==> src/rtl/exu_wbck_arb.sv <==
// Write-back arbiter: merges ALU and long-pipe write-back requests into a
// single registered regfile write port. The long pipe wins by default; an ALU
// request that has stalled STARVE_LIMIT cycles is given one turn of priority.
module exu_wbck_arb #(
    parameter int unsigned XLEN         = 32,
    parameter int unsigned RFIDX_WIDTH  = 5,
    parameter int unsigned STARVE_LIMIT = 4
) (
    input  logic                   clk,
    input  logic                   rst_n,

    input  logic                   alu_wbck_i_valid,
    output logic                   alu_wbck_i_ready,
    input  logic [XLEN-1:0]        alu_wbck_i_data,
    input  logic [RFIDX_WIDTH-1:0] alu_wbck_i_rdidx,

    input  logic                   longp_wbck_i_valid,
    output logic                   longp_wbck_i_ready,
    input  logic [XLEN-1:0]        longp_wbck_i_data,
    input  logic [RFIDX_WIDTH-1:0] longp_wbck_i_rdidx,

    output logic                   rf_wbck_o_ena,
    output logic [XLEN-1:0]        rf_wbck_o_data,
    output logic [RFIDX_WIDTH-1:0] rf_wbck_o_rdidx,

    output logic                   arb_alu_pri
);

    localparam int unsigned CNT_W = 4;
    localparam logic [CNT_W-1:0] CNT_MAX   = {CNT_W{1'b1}};
    localparam logic [CNT_W-1:0] CNT_LIMIT = CNT_W'(STARVE_LIMIT);

    typedef enum logic {
        LONGP_PRI = 1'b0,
        ALU_PRI   = 1'b1
    } state_e;

    state_e                 state_q, state_d;
    logic [CNT_W-1:0]       cnt_q, cnt_d;
    logic                   ena_q, ena_d;
    logic [XLEN-1:0]        data_q, data_d;
    logic [RFIDX_WIDTH-1:0] rdidx_q, rdidx_d;

    logic                   alu_hs;
    logic                   longp_hs;
    logic [CNT_W-1:0]       cnt_inc;

    // Grant, starve counter, FSM next state and write-port next values
    always_comb begin
        state_d            = state_q;
        cnt_d              = cnt_q;
        ena_d              = 1'b0;
        data_d             = data_q;
        rdidx_d            = rdidx_q;
        alu_wbck_i_ready   = 1'b0;
        longp_wbck_i_ready = 1'b0;
        cnt_inc            = (cnt_q == CNT_MAX) ? CNT_MAX : cnt_q + CNT_W'(1);

        if (state_q == ALU_PRI) begin
            alu_wbck_i_ready   = alu_wbck_i_valid;
            longp_wbck_i_ready = longp_wbck_i_valid & ~alu_wbck_i_valid;
        end else begin
            longp_wbck_i_ready = longp_wbck_i_valid;
            alu_wbck_i_ready   = alu_wbck_i_valid & ~longp_wbck_i_valid;
        end

        alu_hs   = alu_wbck_i_valid & alu_wbck_i_ready;
        longp_hs = longp_wbck_i_valid & longp_wbck_i_ready;

        if (alu_hs) begin
            cnt_d = '0;
        end else if (alu_wbck_i_valid) begin
            cnt_d = cnt_inc;
        end

        unique case (state_q)
            LONGP_PRI: begin
                if (alu_wbck_i_valid && !alu_hs && (cnt_inc == CNT_LIMIT)) begin
                    state_d = ALU_PRI;
                end
            end
            ALU_PRI: begin
                // One ALU turn only; a withdrawn request also forfeits the turn
                // and restarts starvation counting from zero.
                if (alu_hs) begin
                    state_d = LONGP_PRI;
                end else if (!alu_wbck_i_valid) begin
                    state_d = LONGP_PRI;
                    cnt_d   = '0;
                end
            end
            default: state_d = LONGP_PRI;
        endcase

        if (alu_hs) begin
            ena_d   = (alu_wbck_i_rdidx != '0);
            data_d  = alu_wbck_i_data;
            rdidx_d = alu_wbck_i_rdidx;
        end else if (longp_hs) begin
            ena_d   = (longp_wbck_i_rdidx != '0);
            data_d  = longp_wbck_i_data;
            rdidx_d = longp_wbck_i_rdidx;
        end
    end

    // State, counter and registered write port
    always_ff @(posedge clk or negedge rst_n) begin
        if (!rst_n) begin
            state_q <= LONGP_PRI;
            cnt_q   <= '0;
            ena_q   <= 1'b0;
            data_q  <= '0;
            rdidx_q <= '0;
        end else begin
            state_q <= state_d;
            cnt_q   <= cnt_d;
            ena_q   <= ena_d;
            data_q  <= data_d;
            rdidx_q <= rdidx_d;
        end
    end

    assign rf_wbck_o_ena   = ena_q;
    assign rf_wbck_o_data  = data_q;
    assign rf_wbck_o_rdidx = rdidx_q;
    assign arb_alu_pri     = (state_q == ALU_PRI);

endmodule

==> config.mk <==
export PLATFORM = asap7
export DESIGN_NAME = exu_wbck_arb
export DESIGN_NICKNAME = d
export VERILOG_FILES = /design/src/rtl/exu_wbck_arb.sv
export SDC_FILE = /design/constraint.sdc
export NUM_CORES = 1
export LEC_CHECK = 0
export BUFFER_PORTS_ARGS = -buffer_cell BUFx2_ASAP7_75t_R
export CAP_MARGIN = 10
export CORE_AREA = 1 1 9.9 10.1
export CORNER = BC
export DETAILED_ROUTE_END_ITERATION = 12
export DIE_AREA = 0 0 10.9 11.1
export PLACE_DENSITY = 0.9
export SLEW_MARGIN = 20
export SYNTH_ARGS = -nofsm -noshare
export SYNTH_HDL_FRONTEND = slang
export SYNTH_SLANG_ARGS = --single-unit
export TNS_END_PERCENT = 100
==> constraint.sdc <==
# times in ps, capacitances in fF
create_clock -name clk -period 180 [get_ports clk]
set_input_delay 9 -clock clk [delete_from_list [all_inputs] [get_ports clk]]
set_output_delay 9 -clock clk [all_outputs]
set_load 2 [all_outputs]
Word level (Yosys, flattened, before mapping):

Index checks and enable logic that the tools add are counted.

* output and inout bits: 41
* bits in registers: 43
* logic and storage cells: 39

* multiplexer cells: 18
* bitwise logic cells: 7
* $add $sub $neg: 1
* equal/unequal tests: 2
* reductions and logical operators: 6

Operators by type and width (count)
* 2-to-1 mux 32 bit: 2
* 2-to-1 mux 4 bit: 6
* 2-to-1 mux 5 bit: 2
* nonzero test 5 bit: 2
* 2-to-1 mux 1 bit: 7
* adder 4 x 1 -> 4 bit, second input constant: 1
* AND 1 bit: 4
* == test 4 x 3 -> 1 bit, second input constant: 1
* == test 4 bit, second input constant: 1
* NOT 1 bit: 3
* logical AND 1 bit: 2
* case mux 1 bit (2 select lines): 1
* nonzero test 2 bit: 1
* logical NOT 1 bit: 1

Depth between registers and ports, before layout:

Gate-level depths: netlist of run 1.

* depth after elaboration: 9
* mapped depth: 6
* depth with buffers taken out: 3

Worst setup path before layout of run 1:

No wires, ideal clock.

* path type: register -> register
* start point: reg state_q (netlist: arb_alu_pri)
* end point: reg data_q[10] (netlist: rf_wbck_o_data[10])
* setup slack: 35.5 ps
* setup time: 14.9 ps
* arrival time: 129.7 ps
* required time: 165.1 ps
* clock period less this slack: 144.5 ps
* cell stages (with the launch flop): 6
* path buffers: 2
* cell sequence: DFFASRHQNx1 > NAND2x2 > AND2x4 > BUFx6f > BUFx6f > AO221x1

* longest elaborated chain between the ends: 3

Ends and longest elaborated chain
* start: declaration: RTL line 38 `state_e state_q, state_d;`
* start signal: assignment: RTL line 115 `state_q <= state_d;`
* 2-to-1 mux 1 bit: RTL line 59 `if (state_q == ALU_PRI) begin`
* AND 1 bit, on equally long branches: RTL line 67, 68
* 2-to-1 mux 32 bit / nonzero test 2 bit (equally long branches)
* end signal: assignment: RTL line 118 `data_q <= data_d;`
* end: declaration: RTL line 41 `logic [XLEN-1:0] data_q, data_d;`

Several ways; a longest one is shown, not always the timed one.
A chain may end at the register's enable or synchronous reset.

Final worst setup path of run 1:

* start point: reg state_q (netlist: arb_alu_pri)
* end point: out longp_wbck_i_ready

* longest elaborated chain between the ends: 1

Ends and longest elaborated chain
* 2-to-1 mux 1 bit: RTL line 59
* end: declaration: RTL line 18 `output logic longp_wbck_i_ready,`

Every way passes these cells.

==> results of run 1 <==
-- worst max-delay path, delay by kind of cell, from the launching register on --
family | cells | cell delay, ps
AOI/OAI and AO/OA | 1 | 23
buffers and inverters | 2 | 42
DFF | 1 | 56
-- synth_stat cells --
| cell | number |
|---|---|
| AND2x4 | 1 |
| AO32x1 | 1 |
| AND4x1 | 2 |
| BUFx6f | 5 |
| NAND2x2 | 1 |
| OR5x1 | 3 |
| AND3x1 | 39 |
| OA211x2 | 2 |
| OA21x2 | 3 |
| INVx1 | 44 |
| OR4x1 | 1 |
| BUFx2 | 6 |
| NOR2x1 | 38 |
| DFFASRHQNx1 | 43 |
| TIEHIx1 | 1 |
| AO221x1 | 37 |
| AO21x1 | 38 |
| AO211x2 | 1 |
| BUFx3 | 14 |
-- kinds of logic after synthesis --
| kind of cell | count (synthesis) |
|---|---|
| AOI/OAI and AO/OA | 82 |
| buffers and inverters | 69 |
| DFF | 43 |
| other | 1 |
| and+or+nand+nor | 85 |
-- path summary, 6_finish.rpt --
path                       slack (ps)  cells past startpoint                 end             startpoint
setup / recovery                    5                      3  longp_wbck_i_ready            arb_alu_pri
hold / removal                    0.5                      2  rf_wbck_o_data[30]                  rst_n
hold reg to reg                    48                      1         arb_alu_pri               cnt_q[3]
max in group asynchronous         146                      2  rf_wbck_o_data[11]                  rst_n
setup reg to reg                   14                      4   rf_wbck_o_data[6]            arb_alu_pri
min in group clk                    3                      4  rf_wbck_o_data[30]  longp_wbck_i_data[30]
-- metrics by stage --
stage,instance area (µm²),hold slack [ps],setup slack (ps),power (µW),std cells
2_1_floorplan,39.79,-7.904,35.46,599.6,322
3_3_place_gp,48.60,27.44,35.52,696.6,488
3_5_place_dp,48.60,27.61,34.74,702.0,488
4_1_cts,56.82,-16.82,1.536,972.4,598
5_1_grt,57.82,1.199,0.3072,1016,611
6_report,57.82,0.4844,5.486,986.0,611
-- routing by layer --
| layer | GRT usage (%) | part of all wire, % |
|---|---|---|
| M2 | 21.84 | 31 |
| M5 | 4.033 | 6.8 |
| M4 | 3.219 | 10 |
| M7 | 0 | 0 |
| M6 | 0 | 0 |
| M3 | 22.32 | 51 |
-- where the power goes --
part	switching (µW)	leakage, µW	internal, µW	total [µW]
Combinational	175	0.0208	217	393
Clock	114	0.000565	94.6	209
Sequential	38.1	0.00504	346	384
Total	328	0.0264	658	986
-- sequential cells by signal, indices dropped and copies added, names as in the netlist --
| signal | count |
|---|---|
| arb_alu_pri | 1 |
| cnt_q | 4 |
| rf_wbck_o_data | 32 |
| rf_wbck_o_ena | 1 |
| rf_wbck_o_rdidx | 5 |
-- cell type report --
cell class              count  area share, %
inverters                  44          3.328
well taps                  66          3.328
flip-flops and latches     43          28.19
repair buffers            240          30.58
multi-input cells         167          29.95
clock buffers               8          1.362
tie cells                  43          3.253
-- repair_timing --
item,CTS,global route
setup endpoints to repair,0,2
hold buffers,102,13
gates resized for setup,0,2
endpoints found under the hold margin,85,31
==> run_summary.xml, run 1 <==
<?xml version="1.0" encoding="UTF-8"?>
<metrics>
  <group name="drt">
    <metric name="routed_wirelength" unit="µm">1055</metric>
    <metric name="remaining_drc_errors" unit="">0</metric>
    <metric name="vias_per_inst" unit="">6.334</metric>
    <metric name="dr.pass1.iters" unit="">4</metric>
    <metric name="wl_m3" unit="µm">541</metric>
    <metric name="m4WireLength" unit="µm">110</metric>
    <metric name="via_count" unit="">3870</metric>
    <metric name="detailedRoute.firstIterationViolations" unit="">164</metric>
    <metric name="wl_m2" unit="µm">331</metric>
    <metric name="avgRoutedWirePerCell" unit="µm">1.727</metric>
    <metric name="final_antenna_net_count" unit="">0</metric>
  </group>
  <group name="finish">
    <metric name="layout.area.seq" unit="µm²">16.30</metric>
    <metric name="final_common_cell" unit="">BUFx2</metric>
    <metric name="layout.cells.most_common_list" unit="">BUFx2, INVx1, DFFASRHQNx1, TIEHIx1, AND3x1</metric>
    <metric name="antenna_cells_inserted" unit="">0</metric>
    <metric name="fill_cell_count" unit="">398</metric>
    <metric name="multi_input_area" unit="µm²">17.32</metric>
    <metric name="postLayoutCoreUtil" unit="%">73.28</metric>
    <metric name="layout.nets" unit="">622</metric>
    <metric name="layout-drive-gt1-share" unit="%">46.97</metric>
    <metric name="areaGrowthSynthToFinish" unit="%">52.36</metric>
  </group>
  <group name="worst_setup_path">
    <metric name="timing.critical_path.to_type" unit="">primary output</metric>
    <metric name="cp.required" unit="ps">171</metric>
    <metric name="critical-path-max-stage-delay" unit="ps">56</metric>
    <metric name="setup.worst_path.class" unit="">register to primary output</metric>
    <metric name="worstPathCellList" unit="">BUFx4f &gt; OA21x2 &gt; BUFx2</metric>
    <metric name="timing.critical_path.slowest_stage_cell" unit="">DFFASRHQNx1</metric>
    <metric name="timing.critical_path.arrival" unit="ps">166</metric>
    <metric name="critPathLaunchType" unit="">register</metric>
    <metric name="worst-path-max-fanout" unit="">23</metric>
  </group>
  <group name="yosys">
    <metric name="synth-warning-count" unit="">1</metric>
    <metric name="ys_seq_area_share" unit="%">42.95</metric>
    <metric name="synth-simple-area-share" unit="%">20.25</metric>
    <metric name="yosys.area.top_type_share" unit="%">42.95</metric>
    <metric name="netlist_instances" unit="">280</metric>
    <metric name="syn_area_per_cell" unit="µm²">0.1355</metric>
    <metric name="synth_seq_cells" unit="">43</metric>
    <metric name="post-synth-top-area-cell" unit="">DFFASRHQNx1</metric>
    <metric name="mappedNetlistArea" unit="µm²">37.95</metric>
    <metric name="synth_fa_ha_area_share" unit="%">0</metric>
    <metric name="synth_cell_types" unit="">19</metric>
    <metric name="synth_area_leaders" unit="">DFFASRHQNx1, AO221x1, AND3x1</metric>
    <metric name="synth_comb_area_leader" unit="">compound AO/OA/AOI/OAI gates</metric>
    <metric name="complex_gate_fraction_of_the_synthesized_area" unit="%">25.32</metric>
    <metric name="yosys.area_share.xor_xnor" unit="%">0</metric>
  </group>
  <group name="placed_design">
    <metric name="hpwl" unit="µm">666.2</metric>
    <metric name="globalplace.congestion" unit="">0.5334</metric>
    <metric name="numPortBuffers" unit="">118</metric>
  </group>
  <group name="clock_network">
    <metric name="cts_tree" unit="">built</metric>
    <metric name="numClockSinks" unit="">43</metric>
    <metric name="insertion_delay" unit="ps">38</metric>
    <metric name="cts_setup_buffers" unit="">0</metric>
    <metric name="cts_buffers" unit="">5</metric>
    <metric name="clk_pin_slew_worst_setup_hold_paths" unit="ps">29</metric>
    <metric name="cts_root_buffer" unit="">BUFx2</metric>
    <metric name="htree_num_levels" unit="">2</metric>
    <metric name="maximum_buffer_depth_of_the_clock_tree" unit="">2</metric>
  </group>
  <group name="pwr">
    <metric name="irDropWorstVdd" unit="V">0.006422</metric>
    <metric name="leakage" unit="µW">0.02637</metric>
    <metric name="cellPowerDensity" unit="mW/mm²">17050</metric>
  </group>
  <group name="floorplan">
    <metric name="die_width" unit="µm">10.90</metric>
    <metric name="coreArea" unit="µm²">78.91</metric>
    <metric name="initial_core_util" unit="%">48.10</metric>
    <metric name="row_count" unit="">33</metric>
    <metric name="pin_count" unit="">119</metric>
    <metric name="dieHeight" unit="µm">11.10</metric>
    <metric name="die-area" unit="µm²">121.0</metric>
  </group>
  <group name="sta">
    <metric name="layout_min_cycle_time" unit="ps">174.5</metric>
    <metric name="final-hold-violation-count" unit="">0</metric>
    <metric name="worstMarginPinSlew" unit="ps">145.3</metric>
    <metric name="rsz0062_at_grt" unit="">false</metric>
    <metric name="fin_crit_sh" unit="%">96.95</metric>
    <metric name="finalSetupViolations" unit="">0</metric>
    <metric name="clock_skew" unit="ps">2.440</metric>
    <metric name="maxClockFrequency" unit="MHz">5730</metric>
    <metric name="slew_headroom" unit="%">54.61</metric>
    <metric name="drv_slew" unit="">0</metric>
    <metric name="setup_tns" unit="ps">0</metric>
  </group>
  <group name="run_status">
    <metric name="status" unit="">finished, final reports clean</metric>
  </group>
  <group name="job">
    <metric name="drv.max_cap_violation_count" unit="">0</metric>
  </group>
  <group name="global_routing">
    <metric name="grt_overflow_total" unit="">0</metric>
    <metric name="first_global_vias" unit="">3739</metric>
    <metric name="grt_first_pass_wirelength" unit="µm">1679</metric>
    <metric name="grt_usage" unit="%">10.56</metric>
    <metric name="grt_max_degree" unit="">62</metric>
  </group>
  <group name="min_path">
    <metric name="hp-class" unit="">primary input to async pin</metric>
  </group>
</metrics>
Note: power is estimated with default switching activity, not from simulation.
==> inputs of run 2 (changes only) <==
Clock period 180 ps to 170 ps, I/O delays scaled along.
==> run 2 against run 1 <==
Net effect: the flow now finishes with violations (hold timing); combinational power increased by 9.9%; global-route usage increased by 0.19 points; critical endpoint is now rf_wbck_o_data[2]; routed wire length increased by 2.7%.
==> run_summary.xml, run 2 (synthesis gave the netlist of run 1 again) <==
<?xml version="1.0" encoding="UTF-8"?>
<metrics>
  <group name="run_status">
    <metric name="status" unit="">finished with violations</metric>
    <metric name="failed_checks" unit="">hold timing</metric>
  </group>
  <group name="worst_setup_path">
    <metric name="cp.required" unit="ps">199</metric>
    <metric name="worst_r2r_path_depth" unit="">5</metric>
    <metric name="timing.critical_path.slowest_stage_cell" unit="">DFFASRHQNx1</metric>
    <metric name="worst_r2r_endpoint" unit="">rf_wbck_o_data[2]</metric>
    <metric name="critPathLaunchType" unit="">register</metric>
    <metric name="cp-startpoint" unit="">arb_alu_pri</metric>
    <metric name="timing.critical_path.arrival" unit="ps">194</metric>
    <metric name="critical-path-max-stage-delay" unit="ps">58</metric>
    <metric name="setup.worst_path.class" unit="">register to register</metric>
    <metric name="timing.critical_path.to_type" unit="">register</metric>
    <metric name="worstPathCellList" unit="">NAND2x2 &gt; BUFx3 &gt; AND2x4 &gt; AO221x1 &gt; BUFx2</metric>
    <metric name="worst-path-max-fanout" unit="">19</metric>
    <metric name="regToRegStartpoint" unit="">arb_alu_pri</metric>
    <metric name="r2r_slack" unit="ps">5</metric>
    <metric name="endpoint" unit="">rf_wbck_o_data[2]</metric>
  </group>
  <group name="drt">
    <metric name="wl_m3" unit="µm">560</metric>
    <metric name="detailedRoute.firstIterationViolations" unit="">154</metric>
    <metric name="wl_m2" unit="µm">346</metric>
    <metric name="top_layer" unit="">M5</metric>
    <metric name="via_count" unit="">3980</metric>
    <metric name="dr.pass1.iters" unit="">4</metric>
    <metric name="routed_wirelength" unit="µm">1084</metric>
    <metric name="avgRoutedWirePerCell" unit="µm">1.743</metric>
    <metric name="m4WireLength" unit="µm">109</metric>
    <metric name="vias_per_inst" unit="">6.399</metric>
    <metric name="remaining_drc_errors" unit="">0</metric>
    <metric name="final_antenna_net_count" unit="">0</metric>
  </group>
  <group name="placed_design">
    <metric name="dpl_cell_area" unit="µm²">48.95</metric>
    <metric name="globalplace.congestion" unit="">0.5322</metric>
    <metric name="place_ws" unit="ps">23.70</metric>
    <metric name="numPortBuffers" unit="">118</metric>
    <metric name="hpwl" unit="µm">675.7</metric>
    <metric name="place_inst" unit="">488</metric>
  </group>
  <group name="pwr">
    <metric name="p_int" unit="µW">717.9</metric>
    <metric name="netSwitchingPower" unit="µW">361.2</metric>
    <metric name="share_seq_of_total_power" unit="%">37.6</metric>
    <metric name="power.clock.fraction" unit="%">22.3</metric>
    <metric name="cellPowerDensity" unit="mW/mm²">18190</metric>
    <metric name="leakage" unit="µW">0.02813</metric>
    <metric name="power.share.switching" unit="%">33.47</metric>
    <metric name="irDropWorstVdd" unit="V">0.006430</metric>
    <metric name="comb_power_share" unit="%">40.0</metric>
  </group>
  <group name="sta">
    <metric name="maxClockFrequency" unit="MHz">6044</metric>
    <metric name="finalSetupViolations" unit="">0</metric>
    <metric name="finalHoldWorstSlack" unit="ps">-0.2059</metric>
    <metric name="final-hold-violation-count" unit="">1</metric>
    <metric name="drv_slew" unit="">0</metric>
    <metric name="clock_skew" unit="ps">4.091</metric>
    <metric name="rsz0062_at_grt" unit="">false</metric>
    <metric name="worstMarginPinSlew" unit="ps">153.0</metric>
    <metric name="slew_headroom" unit="%">52.18</metric>
    <metric name="postLayoutSetupSlackWorst" unit="ps">4.535</metric>
    <metric name="fin_crit_sh" unit="%">97.33</metric>
    <metric name="layout_min_cycle_time" unit="ps">165.5</metric>
    <metric name="setup_tns" unit="ps">0</metric>
  </group>
  <group name="floorplan">
    <metric name="die-area" unit="µm²">121.0</metric>
    <metric name="initial_core_util" unit="%">48.10</metric>
    <metric name="die_width" unit="µm">10.90</metric>
    <metric name="coreArea" unit="µm²">78.91</metric>
    <metric name="row_count" unit="">33</metric>
    <metric name="dieHeight" unit="µm">11.10</metric>
    <metric name="pin_count" unit="">119</metric>
  </group>
  <group name="clock_network">
    <metric name="htree_num_levels" unit="">2</metric>
    <metric name="cts_tree" unit="">built</metric>
    <metric name="cts_root_buffer" unit="">BUFx2</metric>
    <metric name="insertion_delay" unit="ps">40</metric>
    <metric name="cts_buffers" unit="">5</metric>
    <metric name="clk_pin_slew_worst_setup_hold_paths" unit="ps">31</metric>
    <metric name="numClockSinks" unit="">43</metric>
    <metric name="maximum_buffer_depth_of_the_clock_tree" unit="">2</metric>
  </group>
  <group name="finish">
    <metric name="final_common_cell" unit="">BUFx2</metric>
    <metric name="final_design_area_no_fill" unit="µm²">59.33</metric>
    <metric name="areaGrowthSynthToFinish" unit="%">56.32</metric>
    <metric name="antenna_cells_inserted" unit="">0</metric>
    <metric name="post_layout_nonfiller_instances" unit="">622</metric>
    <metric name="layout.nets" unit="">633</metric>
    <metric name="layout.cells.most_common_list" unit="">BUFx2, INVx1, DFFASRHQNx1, TIEHIx1, AND3x1</metric>
    <metric name="largest_reg_flops" unit="">32</metric>
    <metric name="layout-drive-gt1-share" unit="%">48.02</metric>
  </group>
  <group name="global_routing">
    <metric name="grt_first_pass_wirelength" unit="µm">1718</metric>
    <metric name="grt_usage" unit="%">10.75</metric>
    <metric name="grt_max_degree" unit="">52</metric>
    <metric name="grt_overflow_total" unit="">0</metric>
    <metric name="first_global_vias" unit="">3908</metric>
  </group>
  <group name="job">
    <metric name="drv.max_cap_violation_count" unit="">0</metric>
  </group>
  <group name="min_path">
    <metric name="hp-class" unit="">primary input to async pin</metric>
  </group>
</metrics>
-- run 2: worst min path at each step --
stage / startpoint / to / slack (ps)
finish: rst_n / rf_wbck_o_data[30] / -0.2
global placement: alu_wbck_i_data[25] / rf_wbck_o_data[25] / 27
CTS: alu_wbck_i_rdidx[0] / rf_wbck_o_rdidx[0] / -18
floorplan: rst_n / arb_alu_pri / -8
detailed placement: alu_wbck_i_data[0] / rf_wbck_o_data[0] / 27
global route: rst_n / rf_wbck_o_ena / -3
-- run 2: layout make-up --
type                    count  area [µm²]
flip-flops and latches     43       16.30
multi-input cells         168       17.47
well taps                  66       1.925
inverters                  44       1.925
fillers                   378       19.58
tie cells                  43       1.881
repair buffers            250       18.98
clock buffers               7      0.7727
clock inverters             1     0.07290
-- run 2: what timing repair did --
action,CTS,global route
hold endpoints to repair,85,33
hold buffers,102,16
setup buffers,2,4
setup endpoints to repair,2,14
resized for setup,4,2
gates cloned,2,0
pin swaps,2,1
-- run 2: per-layer routing --
| layer | track usage, % | vias up |
|---|---|---|
| M6 | 0 | 0 |
| M2 | 21.63 | 2069 |
| M5 | 4.346 | 0 |
| M7 | 0 | - |
| M4 | 3.482 | 71 |
| M1 | - | 1492 |
| M3 | 22.89 | 348 |
-- run 2: worst max-delay path, delay by kind of cell (launching register included) --
| kind | cells | cell delay [ps] |
|---|---|---|
| AOI/OAI and AO/OA | 1 | 24 |
| buffers and inverters | 2 | 30 |
| DFF | 1 | 58 |
| and+or+nand+nor | 2 | 39 |
-- run 2: power by group through the flow --
stage / Clock, µW / Sequential [µW] / Combinational (µW)
after floorplan: 0 / 409 / 226
after global placement: 0 / 413 / 328
final: 241 / 406 / 432
after CTS: 241 / 405 / 411
after global routing: 251 / 410 / 450
after detailed placement: 0 / 413 / 334
-- run 2: metrics by stage --
stage	total power, µW	util [%]
final	1079	75.18
after global routing	1111	75.18
after CTS	1058	73.13
after detailed placement	747.5	62.03
after global placement	741.2	62.03
after floorplan	634.9	-
==> inputs of run 3 (changes only) <==
Settings changed: ABC_AREA from default to 1, CORE_AREA 1 1 9.9 10.1 to 1 1 10.1 10.3, DIE_AREA 0 0 10.9 11.1 to 0 0 11.1 11.3.
==> run 3 against run 2 <==
Net effect: the run now ends clean; final cell count up 8.4%; sequential power down 1%; sequential share of layout area down 1.4 points; combinational power up 9.0%; critical path type unchanged.
==> run_summary.xml, run 3 <==
<?xml version="1.0" encoding="UTF-8"?>
<metrics>
  <group name="drt">
    <metric name="remaining_drc_errors" unit="">0</metric>
    <metric name="dr.pass1.iters" unit="">4</metric>
    <metric name="avgRoutedWirePerCell" unit="µm">1.550</metric>
    <metric name="via_count" unit="">3770</metric>
    <metric name="routed_wirelength" unit="µm">1045</metric>
    <metric name="final_antenna_net_count" unit="">0</metric>
    <metric name="vias_per_inst" unit="">5.593</metric>
    <metric name="detailedRoute.firstIterationViolations" unit="">49</metric>
  </group>
  <group name="global_routing">
    <metric name="grt_first_pass_wirelength" unit="µm">1720</metric>
    <metric name="grt_usage" unit="%">10.57</metric>
    <metric name="first_global_vias" unit="">3883</metric>
    <metric name="grt_max_degree" unit="">44</metric>
    <metric name="grt_overflow_total" unit="">0</metric>
  </group>
  <group name="finish">
    <metric name="layout.area.seq" unit="µm²">16.30</metric>
    <metric name="layout.cells.most_common_list" unit="">BUFx2, NOR2x1</metric>
    <metric name="fill_cell_count" unit="">413</metric>
    <metric name="layout-drive-gt1-share" unit="%">50.33</metric>
    <metric name="multi_input_area" unit="µm²">20.60</metric>
    <metric name="antenna_cells_inserted" unit="">0</metric>
    <metric name="post_layout_nonfiller_instances" unit="">674</metric>
    <metric name="areaGrowthSynthToFinish" unit="%">53.13</metric>
    <metric name="largest_reg_flops" unit="">32</metric>
    <metric name="final_common_cell" unit="">BUFx2</metric>
    <metric name="layout.nets" unit="">683</metric>
  </group>
  <group name="worst_setup_path">
    <metric name="timing.critical_path.to_type" unit="">register</metric>
    <metric name="cp-startpoint" unit="">arb_alu_pri</metric>
    <metric name="cp.required" unit="ps">200</metric>
    <metric name="regToRegStartpoint" unit="">arb_alu_pri</metric>
    <metric name="critPathLaunchType" unit="">register</metric>
    <metric name="worst-path-max-fanout" unit="">10</metric>
    <metric name="setup.worst_path.class" unit="">register to register</metric>
    <metric name="timing.critical_path.arrival" unit="ps">195</metric>
  </group>
  <group name="clock_network">
    <metric name="cts_root_buffer" unit="">BUFx2</metric>
    <metric name="htree_num_levels" unit="">2</metric>
    <metric name="cts_buffers" unit="">5</metric>
    <metric name="cts_tree" unit="">built</metric>
    <metric name="clk_pin_slew_worst_setup_hold_paths" unit="ps">27</metric>
    <metric name="numClockSinks" unit="">43</metric>
    <metric name="insertion_delay" unit="ps">39</metric>
    <metric name="maximum_buffer_depth_of_the_clock_tree" unit="">2</metric>
  </group>
  <group name="sta">
    <metric name="final-hold-violation-count" unit="">0</metric>
    <metric name="slew_headroom" unit="%">53.36</metric>
    <metric name="fin_crit_sh" unit="%">97.39</metric>
    <metric name="layout_min_cycle_time" unit="ps">165.6</metric>
    <metric name="setup_tns" unit="ps">0</metric>
    <metric name="drv_slew" unit="">0</metric>
    <metric name="worstMarginPinSlew" unit="ps">149.3</metric>
    <metric name="clock_skew" unit="ps">3.129</metric>
    <metric name="finalSetupViolations" unit="">0</metric>
    <metric name="postLayoutSetupSlackWorst" unit="ps">4.443</metric>
    <metric name="maxClockFrequency" unit="MHz">6040</metric>
  </group>
  <group name="yosys">
    <metric name="yosys-top-cells-count" unit="">NOR2x1, DFFASRHQNx1, INVx1, NAND2x1, OAI21x1</metric>
    <metric name="synth_cell_types" unit="">20</metric>
    <metric name="synth_seq_cells" unit="">43</metric>
    <metric name="ys_seq_area_share" unit="%">39.97</metric>
    <metric name="synth_area_leaders" unit="">DFFASRHQNx1, NOR2x1, OAI21x1</metric>
    <metric name="synth_flop_cell" unit="">DFFASRHQNx1</metric>
    <metric name="yosysMostFrequentCell" unit="">NOR2x1</metric>
    <metric name="synth-warning-count" unit="">1</metric>
    <metric name="netlist_instances" unit="">324</metric>
    <metric name="syn_area_per_cell" unit="µm²">0.1259</metric>
    <metric name="post-synth-top-area-cell" unit="">DFFASRHQNx1</metric>
    <metric name="mappedNetlistArea" unit="µm²">40.78</metric>
    <metric name="yosys.area.top_type_share" unit="%">39.97</metric>
    <metric name="postSynth.asyncResetShare" unit="%">100.0</metric>
  </group>
  <group name="run_status">
    <metric name="status" unit="">finished, final reports clean</metric>
  </group>
  <group name="pwr">
    <metric name="leakage" unit="µW">0.03270</metric>
    <metric name="cellPowerDensity" unit="mW/mm²">17530</metric>
    <metric name="overall_power" unit="µW">1095</metric>
    <metric name="irDropWorstVdd" unit="V">0.006198</metric>
  </group>
  <group name="job">
    <metric name="drv.max_cap_violation_count" unit="">0</metric>
  </group>
  <group name="placed_design">
    <metric name="hpwl" unit="µm">660</metric>
    <metric name="globalplace.congestion" unit="">0.5279</metric>
    <metric name="place_inst" unit="">541</metric>
    <metric name="place_ws" unit="ps">14.35</metric>
    <metric name="numPortBuffers" unit="">118</metric>
  </group>
  <group name="min_path">
    <metric name="hp-class" unit="">primary input to async pin</metric>
  </group>
  <group name="floorplan">
    <metric name="die-area" unit="µm²">125.4</metric>
    <metric name="row_count" unit="">34</metric>
    <metric name="initial_core_util" unit="%">48.97</metric>
    <metric name="dieHeight" unit="µm">11.30</metric>
    <metric name="coreArea" unit="µm²">83.28</metric>
    <metric name="pin_count" unit="">119</metric>
    <metric name="die_width" unit="µm">11.10</metric>
  </group>
</metrics>
==> run 3: where the power goes <==
group | switching (µW) | internal [µW]
Clock | 122 | 100
Sequential | 29.6 | 371
Combinational | 243 | 229
Total | 394 | 700
==> run 3: stage by stage <==
| stage | cell area [µm²] | hold WS [ps] | utilization (%) |
|---|---|---|---|
| CTS | 61.38 | -8.066 | 73.70 |
| global route | 62.45 | 0.2331 | 74.98 |
| detailed placement | 52.15 | 24.39 | 62.62 |
| finish | 62.45 | 0.3347 | 74.98 |
| floorplan | 42.62 | -8.404 | - |
| global placement | 52.15 | 23.95 | 62.62 |
==> run 3: area by class of cell <==
cell class	instances	share of cell area, %
flip-flops and latches	43	26.10
inverters	46	3.339
tie cells	43	3.012
well taps	68	3.175
clock buffers	8	1.261
repair buffers	249	30.12
multi-input cells	217	32.99
==> run 3: kinds of logic after synthesis <==
kind of cell / after synthesis / share of synthesized area (%)
compound gates: 49 / 13.98
xor+xnor: 1 / 0.3933
buf+inv: 63 / 9.403
flops: 43 / 39.97
other cells: 1 / 0.1073
simple gates: 167 / 36.15
==> run 3: layer usage <==
layer,track usage [%],wire [µm],vias to the layer above
M1,-,-,1479
M2,20.84,318,1944
M3,23.00,531,277
M4,3.939,130,70
M5,3.652,65,0
M6,0,0,0
M7,0,0,-
==> run 3: final timing paths <==
path                                      end  slack (ps)  depth (start not counted)
max                        rf_wbck_o_data[26]           4                          7
min reg2reg                          cnt_q[3]          45                          1
max reg2reg                rf_wbck_o_data[26]           4                          7
min                                  cnt_q[2]         0.3                          2
min in group clk           rf_wbck_o_data[25]         0.9                          4
max in group asynchronous  rf_wbck_o_data[22]         135                          2
==> run 3: repair_timing <==
item,in CTS,in global routing
gates resized for setup,6,1
endpoints found under the setup margin,2,9
setup buffers,2,8
hold endpoints to repair,81,3
hold buffers,111,4
==> run 3: critical path: stages (launching register included) <==
cell	delay, ps
DFFASRHQNx1	49
BUFx3	18
AOI21x1	13
BUFx6f	18
BUFx6f	18
NOR2x1	11
OAI21x1	10
BUFx2	14
